==> config.mk <==
export PLATFORM = asap7
export DESIGN_NAME = uart_host_ctrl_flat
export DESIGN_NICKNAME = d
export VERILOG_FILES = /design/src/rtl/uart_host_ctrl_pkg.sv /design/src/rtl/uart_host_ctrl_if.sv /design/src/rtl/uart_ctrl_fifo.sv /design/src/rtl/uart_host_ctrl.sv /design/src/flat_wrapper.sv
export SDC_FILE = /design/constraint.sdc
export NUM_CORES = 1
export LEC_CHECK = 0
export ABC_AREA = 1
export BUFFER_PORTS_ARGS = -buffer_cell BUFx2_ASAP7_75t_R
export CORE_MARGIN = 1
export CORE_UTILIZATION = 45
export CORNER = BC
export CTS_CLUSTER_SIZE = 12
export DETAILED_ROUTE_END_ITERATION = 12
export GPL_TIMING_DRIVEN = 0
export HOLD_SLACK_MARGIN = 5.0
export PLACE_DENSITY_LB_ADDON = 0.08
export SLEW_MARGIN = 15
export SYNTH_ARGS = -nofsm -noshare
export SYNTH_HDL_FRONTEND = slang
export SYNTH_HIERARCHICAL = 1
export SYNTH_MINIMUM_KEEP_SIZE = 0
export SYNTH_SLANG_ARGS = --single-unit
export TNS_END_PERCENT = 10
==> constraint.sdc <==
# times in ps, capacitances in fF
create_clock -name clk16x -period 850 [get_ports clk16x]
set_input_delay 85 -clock clk16x [delete_from_list [all_inputs] [get_ports clk16x]]
set_output_delay 85 -clock clk16x [all_outputs]
set_load 2 [all_outputs]
==> src/rtl/uart_host_ctrl_pkg.sv <==
// Shared types and constants for the UART host controller: FSM state encodings,
// error-bit positions inside a stored RX entry, and default sizing.
package uart_host_ctrl_pkg;

  localparam int DEF_TX_DEPTH = 8;
  localparam int DEF_RX_DEPTH = 8;
  localparam int DEF_WAIT_MAX = 32;

  // RX FIFO entry is {frame_error, parity_error, data[7:0]}
  localparam int RX_W    = 10;
  localparam int ERR_PAR = 0;
  localparam int ERR_FRM = 1;

  typedef enum logic [1:0] {
    T_IDLE = 2'd0,
    T_WR   = 2'd1,
    T_WAIT = 2'd2
  } tx_state_e;

  typedef enum logic [1:0] {
    R_IDLE = 2'd0,
    R_RD   = 2'd1,
    R_WAIT = 2'd2
  } rx_state_e;

  function automatic int lvl_w(input int depth);
    return $clog2(depth) + 1;
  endfunction

endpackage

==> src/rtl/uart_host_ctrl_if.sv <==
// Host-side stream ports plus the UART-facing strobe/data pins of uart_host_ctrl.
// slave = controller view, master = fabric/UART view.
interface uart_host_ctrl_if #(
  parameter int TX_DEPTH = 8,
  parameter int RX_DEPTH = 8
);
  import uart_host_ctrl_pkg::*;

  localparam int TX_LW = lvl_w(TX_DEPTH);
  localparam int RX_LW = lvl_w(RX_DEPTH);

  logic [7:0]       tx_data;
  logic             tx_valid;
  logic             tx_ready;
  logic [7:0]       rx_data;
  logic [1:0]       rx_err;
  logic             rx_valid;
  logic             rx_ready;
  logic [TX_LW-1:0] tx_level;
  logic [RX_LW-1:0] rx_level;
  logic             timeout;
  logic             err_clr;
  logic [7:0]       par_cnt;
  logic [7:0]       frm_cnt;
  logic             u_wrn;
  logic [7:0]       u_d_in;
  logic             u_t_empty;
  logic             u_rdn;
  logic [7:0]       u_d_out;
  logic             u_r_ready;
  logic             u_parity_error;
  logic             u_frame_error;

  modport slave (
    input  tx_data, tx_valid, rx_ready, err_clr,
           u_t_empty, u_d_out, u_r_ready, u_parity_error, u_frame_error,
    output tx_ready, rx_data, rx_err, rx_valid, tx_level, rx_level,
           timeout, par_cnt, frm_cnt, u_wrn, u_d_in, u_rdn
  );

  modport master (
    output tx_data, tx_valid, rx_ready, err_clr,
           u_t_empty, u_d_out, u_r_ready, u_parity_error, u_frame_error,
    input  tx_ready, rx_data, rx_err, rx_valid, tx_level, rx_level,
           timeout, par_cnt, frm_cnt, u_wrn, u_d_in, u_rdn
  );

endinterface

==> src/rtl/uart_ctrl_fifo.sv <==
// Register-based FIFO with separate occupancy counter; DEPTH must be a power of two
// so the pointers wrap naturally. A pop on an empty FIFO is ignored.
module uart_ctrl_fifo #(
  parameter int WIDTH = 8,
  parameter int DEPTH = 8
) (
  input  logic                       clk16x,
  input  logic                       clrn,
  input  logic                       i_push,
  input  logic                       i_pop,
  input  logic [WIDTH-1:0]           i_din,
  output logic                       o_full,
  output logic                       o_empty,
  output logic [$clog2(DEPTH):0]     o_level,
  output logic [WIDTH-1:0]           o_head
);

  localparam int AW = $clog2(DEPTH);
  localparam int LW = AW + 1;

  logic [WIDTH-1:0] r_mem [DEPTH];
  logic [AW-1:0]    r_wr_ptr;
  logic [AW-1:0]    r_rd_ptr;
  logic [LW-1:0]    r_level;
  logic             w_do_push;
  logic             w_do_pop;

  assign o_full    = (r_level == LW'(DEPTH));
  assign o_empty   = (r_level == '0);
  assign o_level   = r_level;
  assign o_head    = r_mem[r_rd_ptr];
  assign w_do_pop  = i_pop & ~o_empty;
  // A push into a full FIFO is still accepted when the head leaves in the same cycle.
  assign w_do_push = i_push & (~o_full | w_do_pop);

  always_ff @(posedge clk16x or negedge clrn) begin
    if (!clrn) begin
      for (int i = 0; i < DEPTH; i++) r_mem[i] <= '0;
      r_wr_ptr <= '0;
      r_rd_ptr <= '0;
      r_level  <= '0;
    end else begin
      if (w_do_push) begin
        r_mem[r_wr_ptr] <= i_din;
        r_wr_ptr        <= r_wr_ptr + 1'b1;
      end
      if (w_do_pop) r_rd_ptr <= r_rd_ptr + 1'b1;
      case ({w_do_push, w_do_pop})
        2'b10:   r_level <= r_level + 1'b1;
        2'b01:   r_level <= r_level - 1'b1;
        default: r_level <= r_level;
      endcase
    end
  end

endmodule

==> src/rtl/uart_host_ctrl.sv <==
// Host-side TX/RX sequencer for full_duplex_uart, clocked by the x16 clock.
// Optional parity/frame error counters are built when UART_ERR_CNT_EN is defined.
//
// state  | meaning
// T_IDLE | wait for TX data and an empty UART transmitter; pop head into u_d_in
// T_WR   | u_wrn low for one cycle
// T_WAIT | wait for u_t_empty=0 (accepted) or WAIT_MAX cycles (timeout, byte dropped)
// R_IDLE | wait for u_r_ready with room in the RX FIFO
// R_RD   | u_rdn low for one cycle; byte and error bits pushed at its end
// R_WAIT | wait for u_r_ready=0 or WAIT_MAX cycles (timeout)
module uart_host_ctrl
  import uart_host_ctrl_pkg::*;
#(
  parameter int TX_DEPTH = DEF_TX_DEPTH,
  parameter int RX_DEPTH = DEF_RX_DEPTH,
  parameter int WAIT_MAX = DEF_WAIT_MAX
) (
  input  logic              clk16x,
  input  logic              clrn,
  uart_host_ctrl_if.slave   bus
);

  localparam int TW = $clog2(WAIT_MAX + 1);

  tx_state_e        r_tx_state;
  rx_state_e        r_rx_state;
  logic             r_wrn;
  logic             r_rdn;
  logic [7:0]       r_d_in;
  logic [TW-1:0]    r_tx_tmr;
  logic [TW-1:0]    r_rx_tmr;
  logic             r_timeout;

  logic             w_tx_full;
  logic             w_tx_empty;
  logic [7:0]       w_tx_head;
  logic             w_tx_push;
  logic             w_tx_pop;
  logic             w_tx_to;
  logic             w_rx_full;
  logic             w_rx_empty;
  logic [RX_W-1:0]  w_rx_head;
  logic [RX_W-1:0]  w_rx_din;
  logic             w_rx_push;
  logic             w_rx_to;

  assign w_tx_push   = bus.tx_valid & ~w_tx_full;
  assign bus.tx_ready = ~w_tx_full;

  uart_ctrl_fifo #(.WIDTH(8), .DEPTH(TX_DEPTH)) u_tx_fifo (
    .clk16x  (clk16x),
    .clrn    (clrn),
    .i_push  (w_tx_push),
    .i_pop   (w_tx_pop),
    .i_din   (bus.tx_data),
    .o_full  (w_tx_full),
    .o_empty (w_tx_empty),
    .o_level (bus.tx_level),
    .o_head  (w_tx_head)
  );

  assign w_rx_din  = {bus.u_frame_error, bus.u_parity_error, bus.u_d_out};
  assign w_rx_push = (r_rx_state == R_RD);

  uart_ctrl_fifo #(.WIDTH(RX_W), .DEPTH(RX_DEPTH)) u_rx_fifo (
    .clk16x  (clk16x),
    .clrn    (clrn),
    .i_push  (w_rx_push),
    .i_pop   (bus.rx_ready),
    .i_din   (w_rx_din),
    .o_full  (w_rx_full),
    .o_empty (w_rx_empty),
    .o_level (bus.rx_level),
    .o_head  (w_rx_head)
  );

  assign bus.rx_valid = ~w_rx_empty;
  assign bus.rx_data  = w_rx_head[7:0];
  assign bus.rx_err   = w_rx_head[RX_W-1:8];
  assign bus.u_wrn    = r_wrn;
  assign bus.u_rdn    = r_rdn;
  assign bus.u_d_in   = r_d_in;
  assign bus.timeout  = r_timeout;

  assign w_tx_pop = (r_tx_state == T_IDLE) & ~w_tx_empty & bus.u_t_empty;
  assign w_tx_to  = (r_tx_state == T_WAIT) & bus.u_t_empty & (r_tx_tmr == '0);
  assign w_rx_to  = (r_rx_state == R_WAIT) & bus.u_r_ready & (r_rx_tmr == '0);

  always_ff @(posedge clk16x or negedge clrn) begin
    if (!clrn) begin
      r_tx_state <= T_IDLE;
      r_wrn      <= 1'b1;
      r_d_in     <= '0;
      r_tx_tmr   <= '0;
    end else begin
      case (r_tx_state)
        T_IDLE: if (w_tx_pop) begin
          r_d_in     <= w_tx_head;
          r_wrn      <= 1'b0;
          r_tx_state <= T_WR;
        end
        T_WR: begin
          r_wrn      <= 1'b1;
          r_tx_tmr   <= TW'(WAIT_MAX - 1);
          r_tx_state <= T_WAIT;
        end
        T_WAIT: begin
          if (!bus.u_t_empty || w_tx_to) r_tx_state <= T_IDLE;
          else                           r_tx_tmr   <= r_tx_tmr - 1'b1;
        end
        default: begin
          r_wrn      <= 1'b1;
          r_tx_state <= T_IDLE;
        end
      endcase
    end
  end

  always_ff @(posedge clk16x or negedge clrn) begin
    if (!clrn) begin
      r_rx_state <= R_IDLE;
      r_rdn      <= 1'b1;
      r_rx_tmr   <= '0;
    end else begin
      case (r_rx_state)
        R_IDLE: if (bus.u_r_ready && !w_rx_full) begin
          r_rdn      <= 1'b0;
          r_rx_state <= R_RD;
        end
        R_RD: begin
          r_rdn      <= 1'b1;
          r_rx_tmr   <= TW'(WAIT_MAX - 1);
          r_rx_state <= R_WAIT;
        end
        R_WAIT: begin
          if (!bus.u_r_ready || w_rx_to) r_rx_state <= R_IDLE;
          else                           r_rx_tmr   <= r_rx_tmr - 1'b1;
        end
        default: begin
          r_rdn      <= 1'b1;
          r_rx_state <= R_IDLE;
        end
      endcase
    end
  end

  always_ff @(posedge clk16x or negedge clrn) begin
    if (!clrn)                  r_timeout <= 1'b0;
    else if (bus.err_clr)       r_timeout <= 1'b0;
    else if (w_tx_to | w_rx_to) r_timeout <= 1'b1;
  end

`ifdef UART_ERR_CNT_EN
  logic [7:0] r_par_cnt;
  logic [7:0] r_frm_cnt;

  // Saturating counts of error-tagged bytes entering the RX FIFO.
  always_ff @(posedge clk16x or negedge clrn) begin
    if (!clrn) begin
      r_par_cnt <= '0;
      r_frm_cnt <= '0;
    end else if (bus.err_clr) begin
      r_par_cnt <= '0;
      r_frm_cnt <= '0;
    end else if (w_rx_push) begin
      if (w_rx_din[8+ERR_PAR] && r_par_cnt != 8'hFF) r_par_cnt <= r_par_cnt + 1'b1;
      if (w_rx_din[8+ERR_FRM] && r_frm_cnt != 8'hFF) r_frm_cnt <= r_frm_cnt + 1'b1;
    end
  end

  assign bus.par_cnt = r_par_cnt;
  assign bus.frm_cnt = r_frm_cnt;
`else
  assign bus.par_cnt = '0;
  assign bus.frm_cnt = '0;
`endif

endmodule

==> src/flat_wrapper.sv <==
// flat-port wrapper written by rule: the top's interface ports become plain ports
module uart_host_ctrl_flat import uart_host_ctrl_pkg::*;
#(
  parameter int TX_DEPTH = DEF_TX_DEPTH,
  parameter int RX_DEPTH = DEF_RX_DEPTH,
  parameter int WAIT_MAX = DEF_WAIT_MAX
)
  (clk16x, clrn, bus_tx_data, bus_tx_valid, bus_rx_ready, bus_err_clr, bus_u_t_empty, bus_u_d_out, bus_u_r_ready, bus_u_parity_error, bus_u_frame_error, bus_tx_ready, bus_rx_data, bus_rx_err, bus_rx_valid, bus_tx_level, bus_rx_level, bus_timeout, bus_par_cnt, bus_frm_cnt, bus_u_wrn, bus_u_d_in, bus_u_rdn);
  uart_host_ctrl_if #(.TX_DEPTH(TX_DEPTH), .RX_DEPTH(RX_DEPTH)) bus_i ();
  input  logic clk16x;
  input  logic clrn;
  input wire logic [$bits(bus_i.tx_data)-1:0] bus_tx_data;
  input wire logic [$bits(bus_i.tx_valid)-1:0] bus_tx_valid;
  input wire logic [$bits(bus_i.rx_ready)-1:0] bus_rx_ready;
  input wire logic [$bits(bus_i.err_clr)-1:0] bus_err_clr;
  input wire logic [$bits(bus_i.u_t_empty)-1:0] bus_u_t_empty;
  input wire logic [$bits(bus_i.u_d_out)-1:0] bus_u_d_out;
  input wire logic [$bits(bus_i.u_r_ready)-1:0] bus_u_r_ready;
  input wire logic [$bits(bus_i.u_parity_error)-1:0] bus_u_parity_error;
  input wire logic [$bits(bus_i.u_frame_error)-1:0] bus_u_frame_error;
  output wire logic [$bits(bus_i.tx_ready)-1:0] bus_tx_ready;
  output wire logic [$bits(bus_i.rx_data)-1:0] bus_rx_data;
  output wire logic [$bits(bus_i.rx_err)-1:0] bus_rx_err;
  output wire logic [$bits(bus_i.rx_valid)-1:0] bus_rx_valid;
  output wire logic [$bits(bus_i.tx_level)-1:0] bus_tx_level;
  output wire logic [$bits(bus_i.rx_level)-1:0] bus_rx_level;
  output wire logic [$bits(bus_i.timeout)-1:0] bus_timeout;
  output wire logic [$bits(bus_i.par_cnt)-1:0] bus_par_cnt;
  output wire logic [$bits(bus_i.frm_cnt)-1:0] bus_frm_cnt;
  output wire logic [$bits(bus_i.u_wrn)-1:0] bus_u_wrn;
  output wire logic [$bits(bus_i.u_d_in)-1:0] bus_u_d_in;
  output wire logic [$bits(bus_i.u_rdn)-1:0] bus_u_rdn;
  assign bus_i.tx_data = bus_tx_data;
  assign bus_i.tx_valid = bus_tx_valid;
  assign bus_i.rx_ready = bus_rx_ready;
  assign bus_i.err_clr = bus_err_clr;
  assign bus_i.u_t_empty = bus_u_t_empty;
  assign bus_i.u_d_out = bus_u_d_out;
  assign bus_i.u_r_ready = bus_u_r_ready;
  assign bus_i.u_parity_error = bus_u_parity_error;
  assign bus_i.u_frame_error = bus_u_frame_error;
  assign bus_tx_ready = bus_i.tx_ready;
  assign bus_rx_data = bus_i.rx_data;
  assign bus_rx_err = bus_i.rx_err;
  assign bus_rx_valid = bus_i.rx_valid;
  assign bus_tx_level = bus_i.tx_level;
  assign bus_rx_level = bus_i.rx_level;
  assign bus_timeout = bus_i.timeout;
  assign bus_par_cnt = bus_i.par_cnt;
  assign bus_frm_cnt = bus_i.frm_cnt;
  assign bus_u_wrn = bus_i.u_wrn;
  assign bus_u_d_in = bus_i.u_d_in;
  assign bus_u_rdn = bus_i.u_rdn;
  uart_host_ctrl #(.TX_DEPTH(TX_DEPTH), .RX_DEPTH(RX_DEPTH), .WAIT_MAX(WAIT_MAX)) u_core (.clk16x(clk16x), .clrn(clrn), .bus(bus_i));
endmodule
; Word-level counts from Yosys, hierarchy flattened
; Cells that the tools add are included.
; Widths: inputs -> output; s select.
[totals]
out_inout_bits = 47
register_bits = 191
inputBits = 25
word_cells = 142
[op_classes]
n_addsub = 10
bitwise_logic = 24
eq_ne = 16
reduce_logical = 26
n_lt_le_gt_ge = 6
mux = 30
[ops]
columns = op, n
row1 = $bwmux 80, 1
row2 = $bwmux 64, 1
row3 = $bmux 10 s3, 1
row4 = $demux 10 s3, 1
row5 = $mux 10, 3
row6 = $bmux 8 s3, 1
row7 = $demux 8 s3, 1
row8 = $mux 8, 3
row9 = $pmux 6 s2, 2
row10 = $ge 4x4->1 const B, 4
row11 = $not 3->4, 4
row12 = $pmux 4 s2, 2
row13 = $reduce_and 2->1, 7
row14 = $add 3x1->3 const B, 4
row15 = $logic_not 6->1, 2
row16 = $mux 6, 2
row17 = $pmux 2 s3, 2
row18 = $sub 6x1->6 const B, 2
row19 = $and 1x1->1, 11
row20 = $ne 2x2->1 const B, 5
row21 = $reduce_bool 2->1, 5
row22 = $add 4x1->4 const B, 2
row23 = $eq 2x1->1 const B, 4
row24 = $eq 2x2->1 const B, 4
row25 = 14 further kinds, 38

; Logic depth before layout (Yosys ltp)
; Gate-level depths: netlist (run 1).
[depth]
ltp_word = 9
depth_mapped = 14
mapped_depth_nobuf = 12

; By module
; Netlist (run 1), hierarchy kept.
[by_module_without_submodules]
columns = mod, cells_per_inst, area_per_inst_um2, seq_area_each_um2, instances
row1 = uart_ctrl_fifo at u_core.u_rx_fifo, 582, 77.478, 34.117, 1
row2 = uart_ctrl_fifo at u_core.u_tx_fifo, 478, 64.108, 28.052, 1
row3 = uart_host_ctrl, 178, 23.343, 10.235, 1

; Least setup slack after synthesis (run 1)
; No wires, ideal clock.
[synth_path]
kind = register -> register
startpoint = reg u_core.u_tx_fifo.r_level[1] (netlist: u_core/u_tx_fifo/o_level[1])
endpoint = reg u_core.u_tx_fifo.r_level[2] (netlist: u_core/u_tx_fifo/o_level[2])
stages_incl_launch_ff = 15
slack_ps = 542.2
setup_ps = 15.0
synth_period_minus_slack_ps = 307.8
required_ps = 835.0
n_path_buf = 2
arrival_time_ps = 292.8
path_cell_list = DFFASRHQNx1 NAND2x2 NOR2x1 INVx1 AND4x1 BUFx3 BUFx3 OAI21x1 NOR2x1 FAx1 INVx1 NOR2x1 INVx1 NAND3x1 NAND2x1
[synth_between]
elab_chain_cells = 9
elab_cells_between_ends = 16
cone_classes = 2 x add/sub / 3 x eq/ne / 1 x mux / 8 x bitwise / 2 x reduce/logical
[synth_rtl]
columns = item, line
row1 = start: declaration, uart_ctrl_fifo.sv:24  ; logic [LW-1:0] r_level;
row2 = start signal: assignment, uart_ctrl_fifo.sv:49  ; 2'b10: r_level <= r_level + 1'b1;
row3 = start signal: assignment, uart_ctrl_fifo.sv:50  ; 2'b01: r_level <= r_level - 1'b1;
row4 = start signal: assignment, uart_ctrl_fifo.sv:51  ; default: r_level <= r_level;
row5 = $logic_not 4->1 *, uart_ctrl_fifo.sv:29  ; assign o_empty = (r_level == '0);
row6 = net u_core.w_tx_empty, uart_host_ctrl.sv:35  ; logic w_tx_empty;
row7 = $not 1->1 *, uart_host_ctrl.sv:85  ; assign w_tx_pop = (r_tx_state == T_IDLE) & ~w_tx_empty & bus.u_t_empty;
row8 = $and 1x1->1 * (2 in a row), uart_host_ctrl.sv:85
row9 = net u_core.w_tx_pop, uart_host_ctrl.sv:38  ; logic w_tx_pop;
row10 = $and 1x1->1 *, uart_ctrl_fifo.sv:32  ; assign w_do_pop = i_pop & ~o_empty;
row11 = $or 1x1->1, uart_ctrl_fifo.sv:34  ; assign w_do_push = i_push & (~o_full | w_do_pop);
row12 = $and 1x1->1, uart_ctrl_fifo.sv:34
row13 = $eq 2x1->1 or $eq 2x2->1 (tied branches), uart_ctrl_fifo.sv:48  ; case ({w_do_push, w_do_pop})
row14 = $pmux 4 s2 or $reduce_bool 2->1 (tied branches), --
; The timed path passes the listed nets; every way through them passes the cells marked *.
; A chain may end at the register's enable or synchronous reset.

; Worst setup path in the final report (run 1)
[layout_path]
startpoint = reg u_core.u_rx_fifo.r_rd_ptr[0]
endpoint = out bus_rx_data[5]
[layout_between]
elab_chain_cells = 4
[layout_rtl]
columns = item, line
row1 = start: declaration, uart_ctrl_fifo.sv:23  ; logic [AW-1:0] r_rd_ptr;
row2 = start signal: assignment, uart_ctrl_fifo.sv:47  ; if (w_do_pop) r_rd_ptr <= r_rd_ptr + 1'b1;
row3 = $not 3->4 (implied by the code), uart_ctrl_fifo.sv:31  ; assign o_head = r_mem[r_rd_ptr];
row4 = $bmux 10 s3, uart_ctrl_fifo.sv:31
row5 = $mux 10 (implied by the code) (2 in a row), uart_ctrl_fifo.sv:31
row6 = end: declaration, flat_wrapper.sv:22  ; output wire logic [$bits(bus_i.rx_data)-1:0] bus_rx_data;
; Every way passes these cells. The select of a mux whose other input is x is not followed.

==> run_results.csv, run 1 <==
group,metric,value,unit
floorplan,fp.dieArea,447.1,um^2
route,wl_m3,1588,um
synthesis,synthArstFlopShare,1.000,
synthesis,synthXorXnorAreaFrac,0.01759,
pwr,switchingPower,910.5,uW
cts,ctsLongestPathBuffers,2,
cts,ctsHoldBuffers,0,
pwr,pwr-share-seq,0.329,
pwr,ir_worst_vdd,2368,uV
pwr,power.leakage,0.08183,uW
global_route,overflow,0,
route,drt-total-wl,3484,um
route,drt_drc_violations_left,0,
synthesis,ys_warn_count,35,
global_route,grt_start_max_net_pins,70,
floorplan,dieHeight,21.14,um
global_route,grt_pass1_vias,9662,
cts,cts_root_buf,"BUFx4",
route,detail_route.wl_per_cell,2.109,um
pwr,power_frac_comb,0.536,
route,via_per_inst,6.700,
final_layout,diodes,0,
critical_path,crit_type,"reg2out",
cts,clk_pin_slew,16,ps
cts,cts.sinks,191,
route,wl_m2,1568,um
final_layout,final_cell_mix,"NOR2x1 (265), INVx1 (214), DFFASRHQNx1 (191), TIEHIx1 (191), AOI21x1 (121)",
route,first_iter_violations,208,
final_layout,final_nets,1526,
global_route,grt_pass1_wl,5390,um
final_layout,layout_commonest_cell,"NOR2x1",
timing,clock-skew-final,4.664,ps
global_route,grtUsagem4,0.01936,
global_route,busiest_layer,"M2",
timing,fmax,2.729,GHz
pwr,internal-power,1194,uW
cts,ctsResizeCount,0,
cts,cts_tree,"built",
timing,tightest_slew,140.7,ps
route,postRouteAntennaNets,0,
global_route,grt_use_total,0.09543,
floorplan,coreArea,361.3,um^2
timing,rsz0062_at_grt,"false",
cts,clk_latency,65,ps
synthesis,synth_ff_type,"DFFASRHQNx1",
synthesis,synth-seq-cells,191,
synthesis,synth_comb_area_leader,"compound AO/OA/AOI/OAI gates",
synthesis,syn_avg_cell_area,0.1332,um^2
timing,fin_crit_sh,0.4311,
global_route,use_m3,0.1733,
pwr,swShare,0.4326,
min_path,hold_class,"in2async",
critical_path,startpoint_type,"flip-flop",
run,cap_violations,0,
timing,setup_viol,0,
critical_path,crit_path_max_fanout,10,
floorplan,fp.dieW,21.14,um
critical_path,required,765,ps
cts,postCtsSetupRepairBufs,0,
timing,hold_viol,0,
timing,fin_crit,366.5,ps
synthesis,synthAdderAreaFrac,0.002475,
timing,fin_tns_setup,0,ps
pwr,p_clk_frac,0.135,
placement,port_buffers,37,
final_layout,finalInstanceArea,186.5,um^2
final_layout,fin_util,0.5162,
global_route,m2_usage,0.2597,
synthesis,synthSimpleGateAreaFrac,0.2198,
synthesis,synth_cell_types,38,
synthesis,synth.cell_area,164.9,um^2
cts,cts_buffers,17,
final_layout,layout-drive-gt1-share,0.1733,
floorplan,start_util,0.4565,
placement,hpwl,2512,um
status,status,"complete, no violations",
placement,gp_congestion,0.5765,
cts,htreeDepth,4,
floorplan,rows,70,
synthesis,synth_compound_area_frac,0.2215,
synthesis,ys_seq_area_frac,0.4390,
floorplan,num_io_pins,72,
route,m4_length,275,um
route,dr.pass1.iters,4,
final_layout,syn_to_final_growth,13.07,%
pwr,power.density,11290,mW/mm^2
critical_path,worstPathArrival,281,ps
timing,slew_headroom,0.5604,
synthesis,syn-instance-count,1238,
critical_path,worstSetupEndpointType,"output pin",
placement,placed_cell_area,181.3,um^2
route,via_count,11068,
timing,maxSlewViolCount,0,
cell families (layout without fill, tap and decap cells):
family | after synthesis | after routing
fa+ha+maj | 2 | 2
flops | 191 | 191
other cells | 4 | 207
xor+xnor | 18 | 18
buf+inv | 302 | 373
compound gates | 328 | 328
simple gates | 393 | 393
final timing paths:
check	startpoint	end	slack [ps]	depth (start not counted)
hold reg to reg	u_core/r_rx_tmr[5]$_DFFE_PN0P_	u_core/r_rx_tmr[5]$_DFFE_PN0P_	36	1
setup / recovery	u_core/u_rx_fifo/r_rd_ptr[0]$_DFFE_PN0P_	bus_rx_data[5]	484	7
setup reg to reg	u_core/u_tx_fifo/o_level[1]$_DFFE_PN0P_	u_core/u_tx_fifo/o_level[2]$_DFFE_PN0P_	509	14
min in group clk16x	bus_err_clr	u_core/bus.timeout$_DFFE_PN0P_	25	2
hold / removal	clrn	u_core/u_tx_fifo/r_mem[63]$_DFFE_PN0P_	24	1
max in group asynchronous	clrn	u_core/bus.u_rdn$_DFFE_PN1P_	696	2
power groups by stage:
stage | Clock (uW) | Combinational, uW | Sequential, uW
global placement | 0 | 1120 | 705
floorplan | 0 | 966 | 688
global route | 295 | 1190 | 702
CTS | 286 | 1130 | 693
detailed placement | 0 | 1130 | 701
finish | 283 | 1130 | 693
worst max-delay path, cell delays in order, from the launching register on:
cell	delay (ps)
DFFASRHQNx1	59
INVx1	22
NOR2x1	25
BUFx2	30
INVx1	16
OA211x2	28
AOI22x1	13
BUFx2	18
metal layers:
metal | part of all wire | up-vias
M1 | - | 4157
M2 | 0.45 | 6334
M3 | 0.46 | 526
M4 | 0.079 | 51
M5 | 0.015 | 0
M6 | 0 | 0
M7 | 0 | -
per-stage QoR:
stage          setup WS [ps]  hold slack, ps  power (uW)  instances
3_3_place_gp           404.6           36.58        1826       1618
4_1_cts                483.2           20.88        2113       1652
3_5_place_dp           510.8           36.43        1830       1620
5_1_grt                469.4           20.35        2184       1652
2_1_floorplan          542.2           34.54        1654       1441
6_report               483.5           24.49        2105       1652
cell usage after synthesis (2+ instances only):
master	count	area, um^2
INVx1	214	9.360
NOR2x2	7	1.021
NOR3x1	2	0.3208
TIEHIx1	3	0.1312
AOI221x1	7	1.429
NAND2x2	17	2.479
AND4x1	3	0.3062
AOI21x1	121	14.11
BUFx2	64	4.666
AO221x1	11	1.604
AOI22x1	14	2.041
INVx3	2	0.1458
OA21x2	36	3.674
AO21x1	93	8.136
AO22x1	8	1.050
OA211x2	10	1.166
AND2x2	11	0.9623
BUFx6f	2	0.2916
FAx1	2	0.4082
XOR2x2	16	2.566
AND3x1	21	1.837
NAND2x1	60	5.249
BUFx4f	3	0.3499
INVx2	3	0.1750
OAI21x1	27	3.149
BUFx3	12	1.050
DFFASRHQNx1	191	72.40
OR2x2	4	0.3499
NOR2x1	265	23.18
registers in the layout (all words and copies together) (netlist names), 2 cells and up:
register                   flops
u_core/r_tx_tmr                6
u_core/u_tx_fifo/r_wr_ptr      3
u_core/u_rx_fifo/r_mem        80
u_core/r_rx_state              2
u_core/bus.u_d_in              8
u_core/u_rx_fifo/r_wr_ptr      3
u_core/u_tx_fifo/r_rd_ptr      3
u_core/u_rx_fifo/r_rd_ptr      3
u_core/r_rx_tmr                6
u_core/r_tx_state              2
u_core/u_tx_fifo/o_level       4
u_core/u_tx_fifo/r_mem        64
u_core/u_rx_fifo/o_level       4
area by class of cell:
class	count	area, um^2
flip-flops and latches	191	72.40
multi-input cells	741	76.09
plain buffers	82	6.474
clock inverters	7	0.5832
well taps	140	4.082
repair buffers	39	3.383
fillers	2095	174.8
inverters	220	9.783
clock buffers	25	4.636
tie cells	207	9.054
(Power assumes the default switching activity.)
==> run 2: changes to the inputs <==
--- a/config.mk
+++ b/config.mk
@@ -5,7 +5,7 @@
 export SDC_FILE = /design/constraint.sdc
 export NUM_CORES = 1
 export LEC_CHECK = 0
-export ABC_AREA = 1
+export ABC_AREA = 0
 export BUFFER_PORTS_ARGS = -buffer_cell BUFx2_ASAP7_75t_R
 export CORE_MARGIN = 1
 export CORE_UTILIZATION = 45
==> constraint.sdc (replaced) <==
# times in ps, capacitances in fF
create_clock -name clk16x -period 324 [get_ports clk16x]
set_input_delay 32.4 -clock clk16x [delete_from_list [all_inputs] [get_ports clk16x]]
set_output_delay 32.4 -clock clk16x [all_outputs]
set_load 2 [all_outputs]
==> run_results.csv, run 2 <==
group,metric,value,unit
status,status,"complete, no violations",
placement,gp_congestion,0.5990,
synthesis,synthArstFlopShare,1.000,
min_path,hold_class,"in2reg",
final_layout,layout-drive-gt1-share,0.3092,
critical_path,required,373,ps
route,via_per_inst,6.967,
timing,hold_viol,0,
route,m4_length,255,um
timing,rsz0062_at_grt,"false",
global_route,grt_use_total,0.1003,
floorplan,coreArea,348.1,um^2
global_route,grt_start_max_net_pins,60,
timing,fmax,3.204,GHz
placement,port_buffers,54,
cts,cts_tree,"built",
synthesis,yosysMostFrequentCell,"DFFASRHQNx1",
global_route,grt_pass1_wl,5452,um
synthesis,synth_area_leaders,"DFFASRHQNx1 (46%), AND3x1 (7.5%), AO21x1 (6.1%)",
timing,worst_slack,11.90,ps
timing,fin_crit,312.1,ps
pwr,internal-power,3110,uW
synthesis,netlist_top_cells_count,"DFFASRHQNx1 (191), INVx1 (183), AND3x1 (135)",
synthesis,synth_cell_types,44,
critical_path,crit_top_cell,"INVx1",
route,drt_drc_violations_left,0,
cts,cts_buffers,17,
critical_path,crit_type,"reg2reg",
floorplan,num_io_pins,72,
pwr,p_clk_frac,0.137,
pwr,power.leakage,0.09254,uW
timing,fin_crit_sh,0.9633,
final_layout,final_nets,1519,
placement,hpwl,2526,um
critical_path,cp_num_cells,13,
placement,pre_cts_ws,-9.177,ps
timing,fin_tns_setup,0,ps
route,wl_m2,1411,um
critical_path,cp_slowest_cell,"DFFASRHQNx1",
synthesis,syn-instance-count,1165,
cts,cts.sinks,191,
final_layout,diodes,0,
floorplan,start_util,0.4543,
final_layout,num-fill-cells,1945,
critical_path,startpoint_type,"flip-flop",
synthesis,synth_top_area_frac,0.4579,
final_layout,top_register,"u_core/u_rx_fifo/r_mem",
global_route,overflow,0,
final_layout,syn_to_final_growth,16.60,%
cts,ctsLongestPathBuffers,2,
cts,cts_root_buf,"BUFx4",
timing,tightest_slew,137.5,ps
cts,clk_pin_slew,14,ps
critical_path,path_cells,"BUFx4f > AND4x2 > INVx1 > AND4x1 > BUFx10 > INVx3 > OR2x6 > NOR2x2 > FAx1 > INVx1 > OR5x1 > NAND2x1 > OR4x1",
synthesis,ys_seq_area_frac,0.4579,
synthesis,ys_warn_count,35,
critical_path,worstSetupEndpointType,"flip-flop",
route,drt-total-wl,3588,um
timing,setup_viol,0,
synthesis,syn_avg_cell_area,0.1357,um^2
pwr,ir_worst_vdd,7107,uV
critical_path,worstPathArrival,361,ps
route,via_count,11439,
pwr,power.density,27510,mW/mm^2
floorplan,fp.dieArea,430.4,um^2
pwr,switchingPower,1962,uW
route,detail_route.wl_per_cell,2.185,um
cts,clk_latency,65,ps
critical_path,crit_path_max_fanout,24,
floorplan,fp.dieW,20.75,um
floorplan,rows,69,
timing,hold_slack,9.497,ps
route,dr.pass1.iters,4,
critical_path,crit_family,"simple AND/OR/NAND/NOR gates",
final_layout,fin_util,0.5297,
synthesis,yosysTopAreaCell,"DFFASRHQNx1",
synthesis,synth_ff_type,"DFFASRHQNx1",
synthesis,synth-seq-cells,191,
timing,clock-skew-final,4.915,ps
critical_path,reg2reg_depth,13,
final_layout,largest_reg_flops,80,
critical_path,cp_slowest_stage_delay,42,ps
pwr,power_frac_comb,0.539,
timing,slew_headroom,0.5705,
pwr,swShare,0.3869,
timing,maxSlewViolCount,0,
critical_path,cp_num_buf_inv,5,
synthesis,synth.cell_area,158.1,um^2
route,postRouteAntennaNets,0,
min_path,min_path_cells,4,
run,cap_violations,0,
final_layout,final_cell_mix,"DFFASRHQNx1 (191), TIEHIx1 (191), INVx1 (182)",
floorplan,dieHeight,20.75,um
route,first_iter_violations,239,
pwr,pwr-share-seq,0.324,
global_route,grt_pass1_vias,10114,
cts,htreeDepth,4,
route,wl_m3,1852,um
-- run 2: cell types whose count changed after synthesis, sizes merged, moves of 21 or more --
cell,before,now
NOR2,272,33
AOI21,121,5
AND3,21,135
AO21,93,187
OA211,10,65
INV,220,184
OR3,1,25
NAND2,77,98
-- run 2: cell type report --
| class | count | area [um^2] | share of cell area |
|---|---|---|---|
| plain buffers | 89 | 8.529 | 0.04626 |
| clock inverters | 12 | 1.050 | 0.005693 |
| repair buffers | 106 | 8.529 | 0.04626 |
| inverters | 184 | 8.092 | 0.04388 |
| multi-input cells | 696 | 68.93 | 0.3738 |
| well taps | 138 | 4.024 | 0.02182 |
| flip-flops and latches | 191 | 72.40 | 0.3927 |
| clock buffers | 19 | 3.776 | 0.02048 |
| tie cells | 207 | 9.054 | 0.04910 |
-- run 2: final timing paths --
kind	slack, ps	start	end
setup / recovery	12	u_core/u_tx_fifo/o_level[0]$_DFFE_PN0P_	u_core/u_tx_fifo/o_level[2]$_DFFE_PN0P_
min in group asynchronous	11	clrn	u_core/r_rx_tmr[1]$_DFFE_PN0P_
hold / removal	9	bus_rx_ready	u_core/u_rx_fifo/o_level[0]$_DFFE_PN0P_
max in group asynchronous	206	clrn	u_core/u_tx_fifo/r_mem[59]$_DFFE_PN0P_
hold reg to reg	39	u_core/bus.u_wrn$_DFFE_PN1P_	u_core/bus.u_wrn$_DFFE_PN1P_
setup reg to reg	12	u_core/u_tx_fifo/o_level[0]$_DFFE_PN0P_	u_core/u_tx_fifo/o_level[2]$_DFFE_PN0P_
-- run 2: power by group through the flow --
stage | Clock, uW | Sequential (uW) | Combinational, uW
floorplan | 0 | 1630 | 2290
global placement | 0 | 1670 | 2690
detailed placement | 0 | 1660 | 2700
CTS | 703 | 1640 | 2720
global route | 727 | 1660 | 2840
finish | 697 | 1640 | 2730
-- run 2: cell families after synthesis --
logic type,count (synthesis),share of synthesized area
flops,191,0.4579
simple gates,359,0.2108
fa+ha+maj,2,0.002582
compound gates,323,0.2100
other cells,4,0.001106
buf+inv,274,0.1055
xor+xnor,12,0.01217
-- run 2: stage by stage --
stage	cell area (um^2)	cells	total power [uW]
after floorplan	167.0	1368	3919
after global placement	175.0	1560	4354
after detailed placement	176.0	1563	4360
after CTS	184.1	1640	5069
after global routing	184.4	1642	5233
final	184.4	1642	5072
-- run 2: timing repair --
| action | in CTS | in global routing |
|---|---|---|
| hold buffers | 46 | 2 |
| endpoints found under the hold margin | 195 | 2 |
| endpoints found under the setup margin | 2 | 2 |
| setup buffers | 1 | 0 |
| pin swaps | 1 | 1 |
| gates resized for setup | 1 | 3 |
-- run 2: worst min-delay path, cell delays in order --
cell,delay [ps]
BUFx2,10
BUFx2,18
XOR2x2,18
AOI22x1,7
-- run 2: routing by layer --
metal	part of all wire	vias up	GRT usage
M6	0	0	0
M4	0.071	73	0.02093
M3	0.52	610	0.2121
M7	0	-	0
M1	-	4322	-
M5	0.019	0	0.01815
M2	0.39	6434	0.2370
==> run 3: changes to the inputs <==
--- a/config.mk
+++ b/config.mk
@@ -18,7 +18,5 @@
 export SLEW_MARGIN = 15
 export SYNTH_ARGS = -nofsm -noshare
 export SYNTH_HDL_FRONTEND = slang
-export SYNTH_HIERARCHICAL = 1
-export SYNTH_MINIMUM_KEEP_SIZE = 0
 export SYNTH_SLANG_ARGS = --single-unit
 export TNS_END_PERCENT = 10
==> run_results.csv, run 3 <==
group,metric,value,unit
synthesis,syn_avg_cell_area,0.1342,um^2
floorplan,dieHeight,20.46,um
cts,cts.sinks,191,
route,detail_route.wl_per_cell,2.163,um
global_route,grtUsagem4,0.02039,
cts,clk_pin_slew,16,ps
cts,ctsResizeCount,0,
final_layout,top_register,"u_core.u_rx_fifo.r_mem",
floorplan,start_util,0.4536,
final_layout,largest_reg_flops,80,
timing,fmax,3.345,GHz
route,postRouteAntennaNets,0,
synthesis,synth_ff_type,"DFFASRHQNx1",
timing,hold_viol,0,
floorplan,fp.dieArea,418.6,um^2
synthesis,synth_cell_types,36,
critical_path,startpoint_type,"flip-flop",
floorplan,fp.dieW,20.46,um
final_layout,seqCellArea,72.40,um^2
timing,fin_crit_sh,0.9228,
timing,tightest_slew,246.5,ps
pwr,power.leakage,0.08482,uW
placement,hpwl,2401,um
min_path,hold_class,"in2reg",
route,first_iter_violations,258,
synthesis,yosysTopAreaCell,"DFFASRHQNx1",
critical_path,worstSetupEndpointType,"output pin",
cts,cts_tree,"built",
global_route,grt_pass1_wl,5294,um
route,via_per_inst,6.938,
critical_path,rrSetupSlack,107,ps
global_route,grt_pass1_vias,9806,
timing,clock-skew-final,5.553,ps
final_layout,final_cell_mix,"DFFASRHQNx1 (191), TIEHIx1 (191), INVx1 (188)",
placement,gp_congestion,0.5853,
synthesis,yosysMostFrequentCell,"DFFASRHQNx1",
timing,rsz0062_at_grt,"false",
final_layout,syn_to_final_growth,15.60,%
global_route,grt_start_max_net_pins,71,
final_layout,num-fill-cells,1911,
synthesis,synth_top_area_frac,0.4721,
cts,htreeDepth,4,
cts,ctsLongestPathBuffers,2,
route,via_count,10976,
floorplan,rows,68,
timing,setup_viol,0,
pwr,power,4992,uW
cts,postCtsSetupRepairBufs,0,
synthesis,synthArstFlopShare,1.000,
global_route,use_m3,0.2142,
final_layout,fin_util,0.5244,
synthesis,synth_area_leaders,"DFFASRHQNx1 (47%), AO21x1 (7.5%), AND3x1 (6.3%)",
critical_path,crit_path_max_fanout,10,
global_route,grt_use_total,0.1019,
synthesis,synth.cell_area,153.4,um^2
final_layout,final_nets,1459,
synthesis,netlist_top_cells_count,"DFFASRHQNx1 (191), INVx1 (188), AO21x1 (131)",
synthesis,synth-seq-cells,191,
pwr,ir_worst_vdd,6067,uV
timing,slew_headroom,0.2298,
floorplan,coreArea,338.1,um^2
global_route,busiest_layer,"M2",
timing,fin_crit,299.0,ps
route,dr.pass1.iters,4,
floorplan,num_io_pins,72,
status,status,"complete, no violations",
timing,maxSlewViolCount,0,
critical_path,required,292,ps
synthesis,ys_warn_count,1,
placement,placedCellCount,1523,
final_layout,fin_cells,1582,
final_layout,diodes,0,
critical_path,crit_type,"reg2out",
final_layout,layout-drive-gt1-share,0.2759,
synthesis,syn-instance-count,1143,
run,cap_violations,0,
global_route,m2_usage,0.2423,
global_route,overflow,0,
route,drt_drc_violations_left,0,
critical_path,worstPathArrival,267,ps
pwr,power.density,28160,mW/mm^2
synthesis,ys_seq_area_frac,0.4721,
cts,cts_buffers,17,
cts,cts_root_buf,"BUFx4",
route,drt-total-wl,3422,um
placement,port_buffers,37,
final_layout,multiInputGateArea,64.71,um^2
cts,clk_latency,66,ps
-- run 3: changes by cell type in the layout (fill, tap and decap cells not counted), moves of 17 or more --
| cell | before | now |
|---|---|---|
| AND3x1 | 135 | 111 |
| OR3x1 | 24 | 81 |
| AO21x2 | 77 | 10 |
| AO21x1 | 110 | 131 |
| NAND2x1 | 98 | 80 |
| OA21x2 | 45 | 88 |
| OA211x2 | 65 | 48 |
-- run 3: power breakdown --
| group | total, uW | switching, uW | internal [uW] |
|---|---|---|---|
| registers | 1700 | 243 | 1450 |
| clock network | 761 | 348 | 413 |
| logic | 2530 | 1290 | 1240 |
| total | 4990 | 1880 | 3110 |
-- run 3: path summary, 6_finish.rpt --
kind	endpoint	from	depth (start not counted)
max	bus_rx_data[4]	u_core.u_rx_fifo.r_rd_ptr[0]$_DFFE_PN0P_	7
min	u_core.u_tx_fifo.r_mem[31]$_DFFE_PN0P_	bus_tx_data[7]	4
max reg2reg	u_core.u_rx_fifo.o_level[2]$_DFFE_PN0P_	u_core.u_rx_fifo.o_level[0]$_DFFE_PN0P_	7
min reg2reg	u_core.r_tx_tmr[5]$_DFFE_PN0P_	u_core.r_tx_tmr[5]$_DFFE_PN0P_	1
max in group asynchronous	u_core.u_rx_fifo.r_mem[9]$_DFFE_PN0P_	clrn	5
min in group asynchronous	u_core.u_rx_fifo.r_mem[46]$_DFFE_PN0P_	clrn	5
-- run 3: worst max-delay path, stage by stage, from the launching register on --
cell	delay, ps
DFFASRHQNx1	42
BUFx2	30
INVx1	18
BUFx2	27
OA211x2	32
AO21x1	18
OA21x2	18
BUFx2	15
-- run 3: cell families (layout without fill, tap and decap cells) --
family          after synthesis  in the layout  synth area share
compound gates              309            309            0.2112
other cells                   2            207         0.0005705
xor+xnor                     14             14           0.01464
simple gates                333            333            0.1948
buf+inv                     293            391            0.1053
flops                       191            191            0.4721
fa+ha+maj                     1              1          0.001331
-- run 3: metrics by stage --
stage	TNS (ps)	hold WS (ps)	setup WS, ps	area [um^2]
finish	0	7.808	25.01	177.3
detailed placement	0	37.32	95.74	169.7
floorplan	0	6.608	118.1	162.3
global route	0	5.492	16.86	177.3
CTS	0	5.450	23.91	177.3
global placement	-62.93	37.00	-34.64	169.0
-- run 3: area by class of cell --
| cell class | count | area share |
|---|---|---|
| Buffer | 102 | 0.04375 |
| Clock buffer | 23 | 0.02591 |
| Sequential cell | 191 | 0.4084 |
| Inverter | 191 | 0.04737 |
| Tap cell | 136 | 0.02237 |
| Clock inverter | 9 | 0.005922 |
| Multi-Input combinational cell | 657 | 0.3650 |
| Tie cell | 207 | 0.05107 |
| Timing Repair Buffer | 66 | 0.03018 |
-- run 3: per-layer routing --
metal | wire [um] | up-vias
M1 | - | 4126
M2 | 1347 | 6221
M3 | 1753 | 555
M4 | 249 | 74
M5 | 72 | 0
M6 | 0 | 0
M7 | 0 | -
-- run 3: what timing repair did --
| item | in CTS | in global routing |
|---|---|---|
| hold endpoints to repair | 167 | 0 |
| setup endpoints to repair | 0 | 0 |
| hold buffers | 27 | 0 |
